File: src/rtl/fetch_prefetch_buffer.sv
// Instruction prefetch stage: issues sequential word-aligned reads on the
// instruction memory port, buffers returned words with their PCs in a small
// FIFO and presents them to the decoder over a valid/ready handshake.
// A redirect flushes the buffer and restarts fetching at the new PC.
module fetch_prefetch_buffer #(
    parameter int unsigned DEPTH    = 4,
    parameter logic [31:0] RESET_PC = 32'h0000_0000
) (
    input  logic                       clk,
    input  logic                       rst_n,
    input  logic                       fetch_en,
    input  logic                       redirect_valid,
    input  logic [31:0]                redirect_pc,
    output logic                       mem_req,
    output logic                       mem_we,
    output logic [31:0]                mem_addr,
    output logic [31:0]                mem_wdata,
    input  logic [31:0]                mem_rdata,
    input  logic                       mem_ready,
    output logic                       instr_valid,
    output logic [31:0]                instr_data,
    output logic [31:0]                instr_pc,
    input  logic                       instr_ready,
    output logic [$clog2(DEPTH):0]     occupancy
);

    localparam int unsigned PW = $clog2(DEPTH);
    localparam int unsigned CW = PW + 1;

    typedef enum logic {
        S_WAIT,
        S_RUN
    } state_t;

    state_t         state_q, state_d;
    logic [31:0]    fetch_pc;
    logic [PW-1:0]  wr_ptr, rd_ptr;
    logic [CW-1:0]  count_q;
    logic [31:0]    pc_mem   [DEPTH];
    logic [31:0]    data_mem [DEPTH];
    logic           push, pop;

    // State register: WAIT after reset, RUN from the first edge after release
    always_ff @(posedge clk or negedge rst_n) begin
        if (!rst_n) state_q <= S_WAIT;
        else        state_q <= state_d;
    end

    // Next-state and request/handshake decode
    always_comb begin
        state_d = state_q;
        if (state_q == S_WAIT) state_d = S_RUN;
        // Fullness is judged on the registered count, so a same-cycle pop
        // never makes room for a push.
        mem_req = (state_q == S_RUN) && fetch_en && !redirect_valid &&
                  (count_q < CW'(DEPTH));
        push    = mem_req && mem_ready;
        pop     = instr_valid && instr_ready && !redirect_valid;
    end

    // Fetch address, FIFO pointers and entry count
    always_ff @(posedge clk or negedge rst_n) begin
        if (!rst_n) begin
            fetch_pc <= RESET_PC & ~32'd3;
            wr_ptr   <= '0;
            rd_ptr   <= '0;
            count_q  <= '0;
        end else if (redirect_valid) begin
            fetch_pc <= redirect_pc & ~32'd3;
            wr_ptr   <= '0;
            rd_ptr   <= '0;
            count_q  <= '0;
        end else begin
            if (push) begin
                fetch_pc <= fetch_pc + 32'd4;
                wr_ptr   <= wr_ptr + PW'(1);
            end
            if (pop) rd_ptr <= rd_ptr + PW'(1);
            case ({push, pop})
                2'b10:   count_q <= count_q + CW'(1);
                2'b01:   count_q <= count_q - CW'(1);
                default: count_q <= count_q;
            endcase
        end
    end

    // FIFO storage: each completed transfer stores its word with its PC
    always_ff @(posedge clk) begin
        if (push) begin
            pc_mem[wr_ptr]   <= fetch_pc;
            data_mem[wr_ptr] <= mem_rdata;
        end
    end

    assign mem_we      = 1'b0;
    assign mem_wdata   = '0;
    assign mem_addr    = fetch_pc;
    assign instr_valid = (count_q != '0);
    assign instr_data  = data_mem[rd_ptr];
    assign instr_pc    = pc_mem[rd_ptr];
    assign occupancy   = count_q;

endmodule
File: config.mk
export PLATFORM = asap7
export DESIGN_NAME = fetch_prefetch_buffer
export DESIGN_NICKNAME = d
export VERILOG_FILES = /design/src/rtl/fetch_prefetch_buffer.sv
export SDC_FILE = /design/constraint.sdc
export NUM_CORES = 1
export LEC_CHECK = 0
export BUFFER_PORTS_ARGS = -buffer_cell BUFx2_ASAP7_75t_R
export CORE_MARGIN = 1.5
export CORE_UTILIZATION = 45
export CORNER = BC
export CTS_BUF_LIST = BUFx16f_ASAP7_75t_R
export DETAILED_ROUTE_END_ITERATION = 8
export PLACE_DENSITY = 0.66
export SLEW_MARGIN = 20
export SYNTH_ARGS = -nofsm -noshare
export SYNTH_HDL_FRONTEND = slang
export SYNTH_SLANG_ARGS = --single-unit
File: constraint.sdc
# times in ps, capacitances in fF
create_clock -name clk -period 290 [get_ports clk]
set_input_delay 43.5 -clock clk [delete_from_list [all_inputs] [get_ports clk]]
set_output_delay 43.5 -clock clk [all_outputs]
set_load 3 [all_outputs]
==> Flow_metrics.wiki, run 1 <==
{| class="wikitable"
! Metric !! Value
|-
| Outcome || complete, but fails checks
|-
| Failing checks || negative setup slack
|-
| LEAKAGE || roughly 140 nW
|-
| Total routed wirelength || 4227 um
|-
| Top layer used by detailed routing || M5
|-
| Skew-Pair Late Insertion Delay || 57 ps
|-
| Sequential fraction of the synthesis area || a little over two fifths
|-
| Routed M3 length || a little under 2000 um
|-
| Logic gate share of total power || between 40% and 50%
|-
| WL M4 || between 300 and 400 um
|-
| Part of the total power dissipated in sequential elements || between 30% and 40%
|-
| Crit Path Max Fanout || 52
|-
| Maximum buffer depth of the clock tree || 3
|-
| Relative slew slack || 53.08%
|-
| Final estimated routing congestion in global placement || 0.5349
|-
| Worst setup slack before clock tree synthesis || about 37 ps
|-
| Number of nets at the end of the flow || between 1500 and 2000
|-
| F_max || between 3000 and 4000 MHz
|-
| Part of the power in the clock network || between 20% and 30%
|-
| Worst-case setup margin in the final layout || -7.607 ps
|-
| Time the worst path needs with I/O delays and setup || approximately 300 ps
|-
| Effective utilization at floorplan || between 40% and 50%
|-
| Maximum number of pins on one net before global-route repair || 64
|-
| Standard cell area after detailed placement || about 210 um2
|-
| Clock tree from TritonCTS || built
|-
| Number of antenna-violating nets in the routed design || 0
|-
| Via count of the first global-routing pass || about 12000
|-
| Clock-pin transition on the worst setup and hold timing paths || 15 ps
|-
| Distinct cells, synth || 35
|-
| Synth-to-layout area growth || 10.23%
|-
| Die Y || around 24 um
|-
| Setup repair after global routing missed its margin || no
|-
| Worst ir drop on vdd || 9.934 mV
|-
| Chain of cells forming the critical path || BUFx6f -> BUFx12f -> NAND2x1 -> OA211x2 -> AO21x1 -> BUFx2
|-
| Wire length of the first global-routing pass || about 6500 um
|-
| Min-delay worst type || in2reg
|-
| Gate count of the mapped netlist || about 1600
|-
| Highest-delay cell along the critical path || DFFASRHQNx1_ASAP7_75t_R
|-
| Die width || ~24 um
|-
| IO Port Bufs || between 150 and 200
|-
| FFs w/ async S/R, synth || between 10% and 20%
|-
| Main flop type after synthesis || DFFHQNx1_ASAP7_75t_R
|-
| Total DRC errors in the routed layout || 0
|-
| #FFs+latches synth || roughly 290
|-
| Required time at the worst-slack endpoint || ~250 ps
|-
| DIE AREA || roughly 580 um2
|-
| Layout Utilization || about 50%
|-
| Clock tree root driver cell || BUFx16f_ASAP7_75t_R
|-
| Clk sinks || about 290
|-
| Diode insertion count for antenna repair || 0
|-
| Yosys warning total || 1
|-
| Final setup fails || 5
|-
| Tcrit/Tclk final || 102.6%
|-
| Setup skew after layout || around 4.6 ps
|-
| Largest stage delay on the critical path || 49 ps
|-
| Boundary Pins || around 200
|-
| Power spent charging and discharging nets || roughly 0.0018 W
|-
| Total count of hold-check failures in the final report || 0
|-
| Filler instances || 2323
|-
| Worst Setup Start Kind || flop
|-
| Final routed wire length divided by cell count || approximately 2.2 um
|-
| H-tree Lvls || 1
|-
| Summed instance area of the synthesized netlist || 198.6 um2
|-
| Starting DRC count in detailed routing || between 300 and 400
|-
| Pin slew with the least headroom to its limit || between 150 and 200 ps
|-
| Number of clock buffers inserted by TritonCTS || 16
|-
| Internal power || around 0.0035 W
|-
| Overall track demand over capacity in global routing || about 8.5%
|-
| Reg area || approximately 87 um2
|-
| 1st-pass router iterations || 3
|-
| Overflow left after global routing || 0
|-
| Floorplan Core Area || 435.6 um2
|-
| Max capacitance violation total || 0
|-
| Share of layout cells above drive strength 1 || a little under a third
|-
| Endpoint kind of the worst setup timing path || primary output
|-
| Via-per-instance ratio || just over 7
|-
| Final instance area || ~220 um2
|-
| Final max-slew violation count || 0
|-
| Total number of vias || 13671
|-
| Mean instance size in the synthesized netlist || around 0.12 um2
|-
| DPL Wire Length || 2839 um
|-
| CP arrival || approximately 250 ps
|-
| Critical Setup Path Class || reg2out
|-
| Register-to-register setup slack || roughly 28 ps
|-
| Wire length the detailed router placed on M2 || 1728 um
|-
| Row cnt || just under 80
|-
| Fraction of power spent switching nets || about a third
|-
| P per Cell Area || 24100 mW/mm2
|-
| Area taken by multi-input logic gates || 92.32 um2
|}
sequential cells by signal, indices dropped and copies added, names as in the netlist:
| name | cells |
|---|---|
| wr_ptr | 2 |
| mem_addr | 30 |
| data_mem | 128 |
| pc_mem | 120 |
| occupancy | 3 |
| rd_ptr | 2 |
| state_q | 1 |
routing by layer:
| metal | global-route usage, % | vias up |
|---|---|---|
| M1 | - | 5402 |
| M6 | 0 | 0 |
| M5 | 1.772 | 0 |
| M3 | 16.51 | 687 |
| M4 | 2.681 | 130 |
| M7 | 0 | - |
| M2 | 20.43 | 7452 |
synthesized netlist by cell type, types with 8 or more instances:
library cell | instances | share of area, %
XNOR2x2_ASAP7_75t_R | 10 | 0.81
DFFHQNx1_ASAP7_75t_R | 248 | 36
BUFx3_ASAP7_75t_R | 9 | 0.40
OA21x2_ASAP7_75t_R | 123 | 6.3
AO32x1_ASAP7_75t_R | 9 | 0.53
DFFASRHQNx1_ASAP7_75t_R | 38 | 7.3
NOR2x1_ASAP7_75t_R | 141 | 6.2
AO21x1_ASAP7_75t_R | 287 | 13
AO221x1_ASAP7_75t_R | 8 | 0.59
NAND2x1_ASAP7_75t_R | 185 | 8.1
OR5x1_ASAP7_75t_R | 8 | 0.47
OR3x1_ASAP7_75t_R | 17 | 0.75
AND2x2_ASAP7_75t_R | 73 | 3.2
OR4x1_ASAP7_75t_R | 8 | 0.41
BUFx2_ASAP7_75t_R | 150 | 5.5
INVx1_ASAP7_75t_R | 176 | 3.9
OA211x2_ASAP7_75t_R | 65 | 3.8
repair_timing:
action,CTS,global route
resized for setup,0,7
endpoints found under the hold margin,5,2
hold buffers,4,1
endpoints found under the setup margin,0,23
setup buffers,0,4
stage by stage:
| stage | TNS [ps] | cells | hold slack, ps | power, W |
|---|---|---|---|---|
| CTS | 0 | 1912 | 0.3093 | 0.005284 |
| finish | -21.33 | 1917 | 3.517 | 0.005275 |
| global placement | 0 | 1880 | 44.21 | 0.004208 |
| floorplan | 0 | 1673 | 26.60 | 0.003723 |
| detailed placement | 0 | 1880 | 44.19 | 0.004217 |
| global route | 0 | 1917 | 0.02623 | 0.005442 |
worst max-delay path, delay by kind of cell, from the launching register on:
kind / cells / cell delay (ps)
simple gates: 1 / 24
buf+inv: 3 / 59
flops: 1 / 49
compound gates: 2 / 34
cells in the final DEF (no fill, tap or decap), types with 2 or more instances in the layout:
cell and instances:
AND5x1_ASAP7_75t_R 2, OR5x1_ASAP7_75t_R 8, INVx3_ASAP7_75t_R 4, OAI21x1_ASAP7_75t_R 2, OA211x2_ASAP7_75t_R 65, INVx1_ASAP7_75t_R 178, BUFx2_ASAP7_75t_R 169, BUFx16f_ASAP7_75t_R 17
NAND2x2_ASAP7_75t_R 3, XNOR2x2_ASAP7_75t_R 10, NOR3x1_ASAP7_75t_R 2, OR3x2_ASAP7_75t_R 4, OA21x2_ASAP7_75t_R 123, NOR2x1_ASAP7_75t_R 141, AO32x1_ASAP7_75t_R 9, TIELOx1_ASAP7_75t_R 37
OR4x1_ASAP7_75t_R 8, DFFHQNx1_ASAP7_75t_R 248, INVx2_ASAP7_75t_R 4, AND2x2_ASAP7_75t_R 73, DFFASRHQNx1_ASAP7_75t_R 38, BUFx3_ASAP7_75t_R 37, AND3x1_ASAP7_75t_R 2, OR3x1_ASAP7_75t_R 15
AO22x1_ASAP7_75t_R 6, TIEHIx1_ASAP7_75t_R 39, OR2x2_ASAP7_75t_R 6, NAND3x1_ASAP7_75t_R 2, AO21x1_ASAP7_75t_R 287, AND3x2_ASAP7_75t_R 4, BUFx6f_ASAP7_75t_R 14, NAND2x1_ASAP7_75t_R 182
AO221x1_ASAP7_75t_R 8, AND4x1_ASAP7_75t_R 6
area by class of cell:
class / count / share of cell area (%)
clock buffers: 17 / 2.491
clock inverters: 11 / 0.3264
inverters: 176 / 3.517
multi-input cells: 974 / 42.17
flip-flops and latches: 286 / 39.62
well taps: 154 / 2.051
tie cells: 76 / 1.519
repair buffers: 223 / 8.306
power by group through the flow:
stage / clock network [W] / registers, W / logic [W]
2_1_floorplan: 0 / 0.00208 / 0.00164
3_3_place_gp: 0 / 0.00210 / 0.00211
3_5_place_dp: 0 / 0.00210 / 0.00211
4_1_cts: 0.00110 / 0.00206 / 0.00212
5_1_grt: 0.00114 / 0.00207 / 0.00223
6_report: 0.00109 / 0.00205 / 0.00213
cell families (layout without fill, tap and decap cells):
family | count (synthesis) | in the layout | synth area share (%)
AO/OA/AOI/OAI | 505 | 505 | 24.86
XOR/XNOR | 10 | 10 | 0.8076
adder cells (fa/ha/maj) | 1 | 1 | 0.1028
buffers and inverters | 337 | 427 | 9.927
flip-flops | 286 | 286 | 43.67
other | 2 | 76 | 0.04405
AND/OR/NAND/NOR | 458 | 458 | 20.59
path summary, 6_finish.rpt:
path,startpoint,to,cells past startpoint
hold / removal,mem_rdata[9],data_mem[1][9],2
hold reg to reg,data_mem[3][20],data_mem[3][20],2
max in group asynchronous,rst_n,mem_addr[2],1
min in group asynchronous,rst_n,mem_addr[24],1
setup / recovery,rd_ptr[0],instr_data[20],6
setup reg to reg,mem_addr[6],mem_addr[25],5
Power figures use the tool's default switching activity.
==> inputs of run 2 (changes only) <==
Settings changed: GPL_TIMING_DRIVEN set to 0.
==> run 2 against run 1 <==
Compared with the run above:
- the run now ends clean
- total power up 1.5%
- clock power about the same
- critical path depth unchanged
==> Flow_metrics.wiki, run 2 (synthesis results as in run 1) <==
{| class="wikitable"
! Metric !! Value
|-
| Clock tree from TritonCTS || built
|-
| Number of flip-flops under the largest register name || 128 (unchanged)
|-
| Global route hottest layer || M2
|-
| F_max || 3537 MHz (+5.3%)
|-
| Final setup fails || 0 (-5)
|-
| Routed M3 length || 2331 um (+19%)
|-
| Final max-slew violation count || 0 (unchanged)
|-
| Final total negative setup slack || 0 ps (+21.33 ps)
|-
| Share of layout cells above drive strength 1 || 33.78% (+3.2 points)
|-
| Floorplan Core Area || 435.6 um2 (unchanged)
|-
| Die width || 24.01 um (unchanged)
|-
| Maximum buffer depth of the clock tree || 3 (unchanged)
|-
| Wire length of the first global-routing pass || 7379 um (+14%)
|-
| H-tree Lvls || 1 (unchanged)
|-
| Non-filler instance count after layout || 2019 (+5.3%)
|-
| Min-delay worst type || in2reg
|-
| Required time at the worst-slack endpoint || 247 ps (about the same)
|-
| Worst ir drop on vdd || 9.221 mV (-7.2%)
|-
| Pin slew with the least headroom to its limit || 148.8 ps (-1.330 ps)
|-
| Area taken by multi-input logic gates || 92.06 um2 (-0.28%)
|-
| IO Port Bufs || 163 (-0.61%)
|-
| Crit Path Max Fanout || 10 (-81%)
|-
| LEAKAGE || 143.4 nW (+3.3%)
|-
| Skew-Pair Late Insertion Delay || 58 ps (about the same)
|-
| Maximum number of pins on one net before global-route repair || 39 (-39%)
|-
| Number of nets at the end of the flow || 1929 (+5.8%)
|-
| Boundary Pins || 204 (unchanged)
|-
| Filler instances || 2320 (-0.13%)
|-
| Hold Path Cell Cnt || 2 (unchanged)
|-
| Via-per-instance ratio || 7.272 (+2.0%)
|-
| Starting DRC count in detailed routing || 338 (+4.3%)
|-
| Clock tree root driver cell || BUFx16f_ASAP7_75t_R
|-
| FF-to-FF path depth || 6 (+1)
|-
| Overflow left after global routing || 0 (unchanged)
|-
| Clock-pin transition on the worst setup and hold timing paths || 16 ps (about the same)
|-
| Die Y || 24.01 um (unchanged)
|-
| Tcrit/Tclk final || 97.50% (-5.1 points)
|-
| Total count of hold-check failures in the final report || 0 (unchanged)
|-
| P per Cell Area || 23820 mW/mm2 (-1.2%)
|-
| Wire length the detailed router placed on M2 || 1954 um (+13%)
|-
| Relative slew slack || 53.49% (+0.42 points)
|-
| Setup skew after layout || 5.701 ps (+1.092 ps)
|-
| Final routed wire length divided by cell count || 2.458 um (+11%)
|-
| GR M2 Demand/Resource || 23.71% (+3.3 points)
|-
| Largest reg by FF count || data_mem
|-
| DPL Wire Length || 3608 um (+27%)
|-
| Final estimated routing congestion in global placement || 0.5768 (+7.8%)
|-
| DIE AREA || 576.3 um2 (unchanged)
|-
| WL M4 || 516 um (+30%)
|-
| Top library cells by usage in the layout, fill and taps aside || BUFx2_ASAP7_75t_R, AO21x1_ASAP7_75t_R, DFFHQNx1_ASAP7_75t_R
|-
| CP arrival || 239 ps (-15 ps)
|-
| Row cnt || 77 (unchanged)
|-
| Placed insts || 1990 (+5.9%)
|-
| Total DRC errors in the routed layout || 0 (unchanged)
|-
| Overall track demand over capacity in global routing || 9.947% (+1.5 points)
|-
| Total routed wirelength || 4963 um (+17%)
|-
| Number of clock buffers inserted by TritonCTS || 17 (+1)
|-
| Synth-to-layout area growth || 13.25%
|-
| Reg area || 86.72 um2 (unchanged)
|-
| M4 GRT Util || 2.661% (-0.020 points)
|-
| Clk sinks || 286 (unchanged)
|-
| Time the worst path needs with I/O delays and setup || 282.8 ps (-14.86 ps)
|-
| Outcome || completed
|-
| Number of antenna-violating nets in the routed design || 0 (unchanged)
|-
| Total number of vias || 14683 (+7.4%)
|-
| Max capacitance violation total || 0 (unchanged)
|-
| 1st-pass router iterations || 4 (+1)
|-
| Effective utilization at floorplan || 45.59% (unchanged)
|-
| Critical Setup Path Class || reg2out
|-
| Endpoint kind of the worst setup timing path || primary output
|-
| Via count of the first global-routing pass || 12996 (+6.2%)
|-
| Diode insertion count for antenna repair || 0 (unchanged)
|-
| Most frequent standard cell in the layout excluding fill and tap cells || BUFx2_ASAP7_75t_R
|-
| Worst Setup Start Kind || flop
|-
| M3 capacity usage during global routing || 19.99% (+3.5 points)
|-
| Number of buffers added for setup after CTS || 0 (unchanged)
|}
[run 2: area by class of cell]
cell class	instances	share of cell area [%]
timing repair buffer	166	5.381
sequential	286	38.56
buffer	161	5.504
tap	154	1.997
tie	76	1.478
multi-input combinational	974	40.94
clock inverter	9	0.2853
clock buffer	17	2.425
inverter	176	3.430
[run 2: through the flow]
| stage | util [%] | setup WS, ps | cell area, um2 | hold WS [ps] | power [W] |
|---|---|---|---|---|---|
| global placement | 50.09 | 9.333 | 218.2 | 44.23 | 0.004288 |
| CTS | 51.54 | 0.0001110 | 224.5 | 0.3763 | 0.005370 |
| global route | 51.63 | -0.5754 | 224.9 | 0.1197 | 0.005517 |
| detailed placement | 50.09 | 7.600 | 218.2 | 44.29 | 0.004299 |
| floorplan | - | 34.35 | 201.8 | 26.60 | 0.003723 |
| finish | 51.63 | 7.249 | 224.9 | 2.595 | 0.005356 |
[run 2: path summary, 6_finish.rpt]
check | from | end | slack, ps
min in group asynchronous | rst_n | mem_addr[24] | 3
worst min-delay path | mem_rdata[10] | data_mem[1][10] | 3
max in group asynchronous | rst_n | mem_addr[20] | 246
worst min register to register | data_mem[0][10] | data_mem[0][10] | 45
worst max-delay path | rd_ptr[1] | instr_pc[25] | 7
worst max register to register | mem_addr[6] | mem_addr[25] | 28
[run 2: what timing repair did]
action | CTS | global route
endpoints found under the hold margin | 1 | 2
resized for setup | 8 | 13
hold buffers | 1 | 2
endpoints found under the setup margin | 62 | 53
[run 2: metal layers]
| layer | share of wire, % | up-vias |
|---|---|---|
| M1 | - | 5609 |
| M4 | 10 | 144 |
| M3 | 47 | 943 |
| M7 | 0 | - |
| M2 | 39 | 7987 |
| M6 | 0 | 0 |
| M5 | 3.2 | 0 |
[run 2: where the power goes]
group	total (W)	switching [W]	internal [W]
sequential	0.00205	0.000154	0.00190
clock	0.00110	0.000544	0.000551
combinational	0.00221	0.00115	0.00106
[run 2: worst max-delay path, stage by stage (launching register included)]
cell and delay [ps]:
DFFASRHQNx1_ASAP7_75t_R 39, BUFx3_ASAP7_75t_R 22, INVx2_ASAP7_75t_R 17, BUFx2_ASAP7_75t_R 27, OA211x2_ASAP7_75t_R 34, AO21x1_ASAP7_75t_R 18, BUFx2_ASAP7_75t_R 18
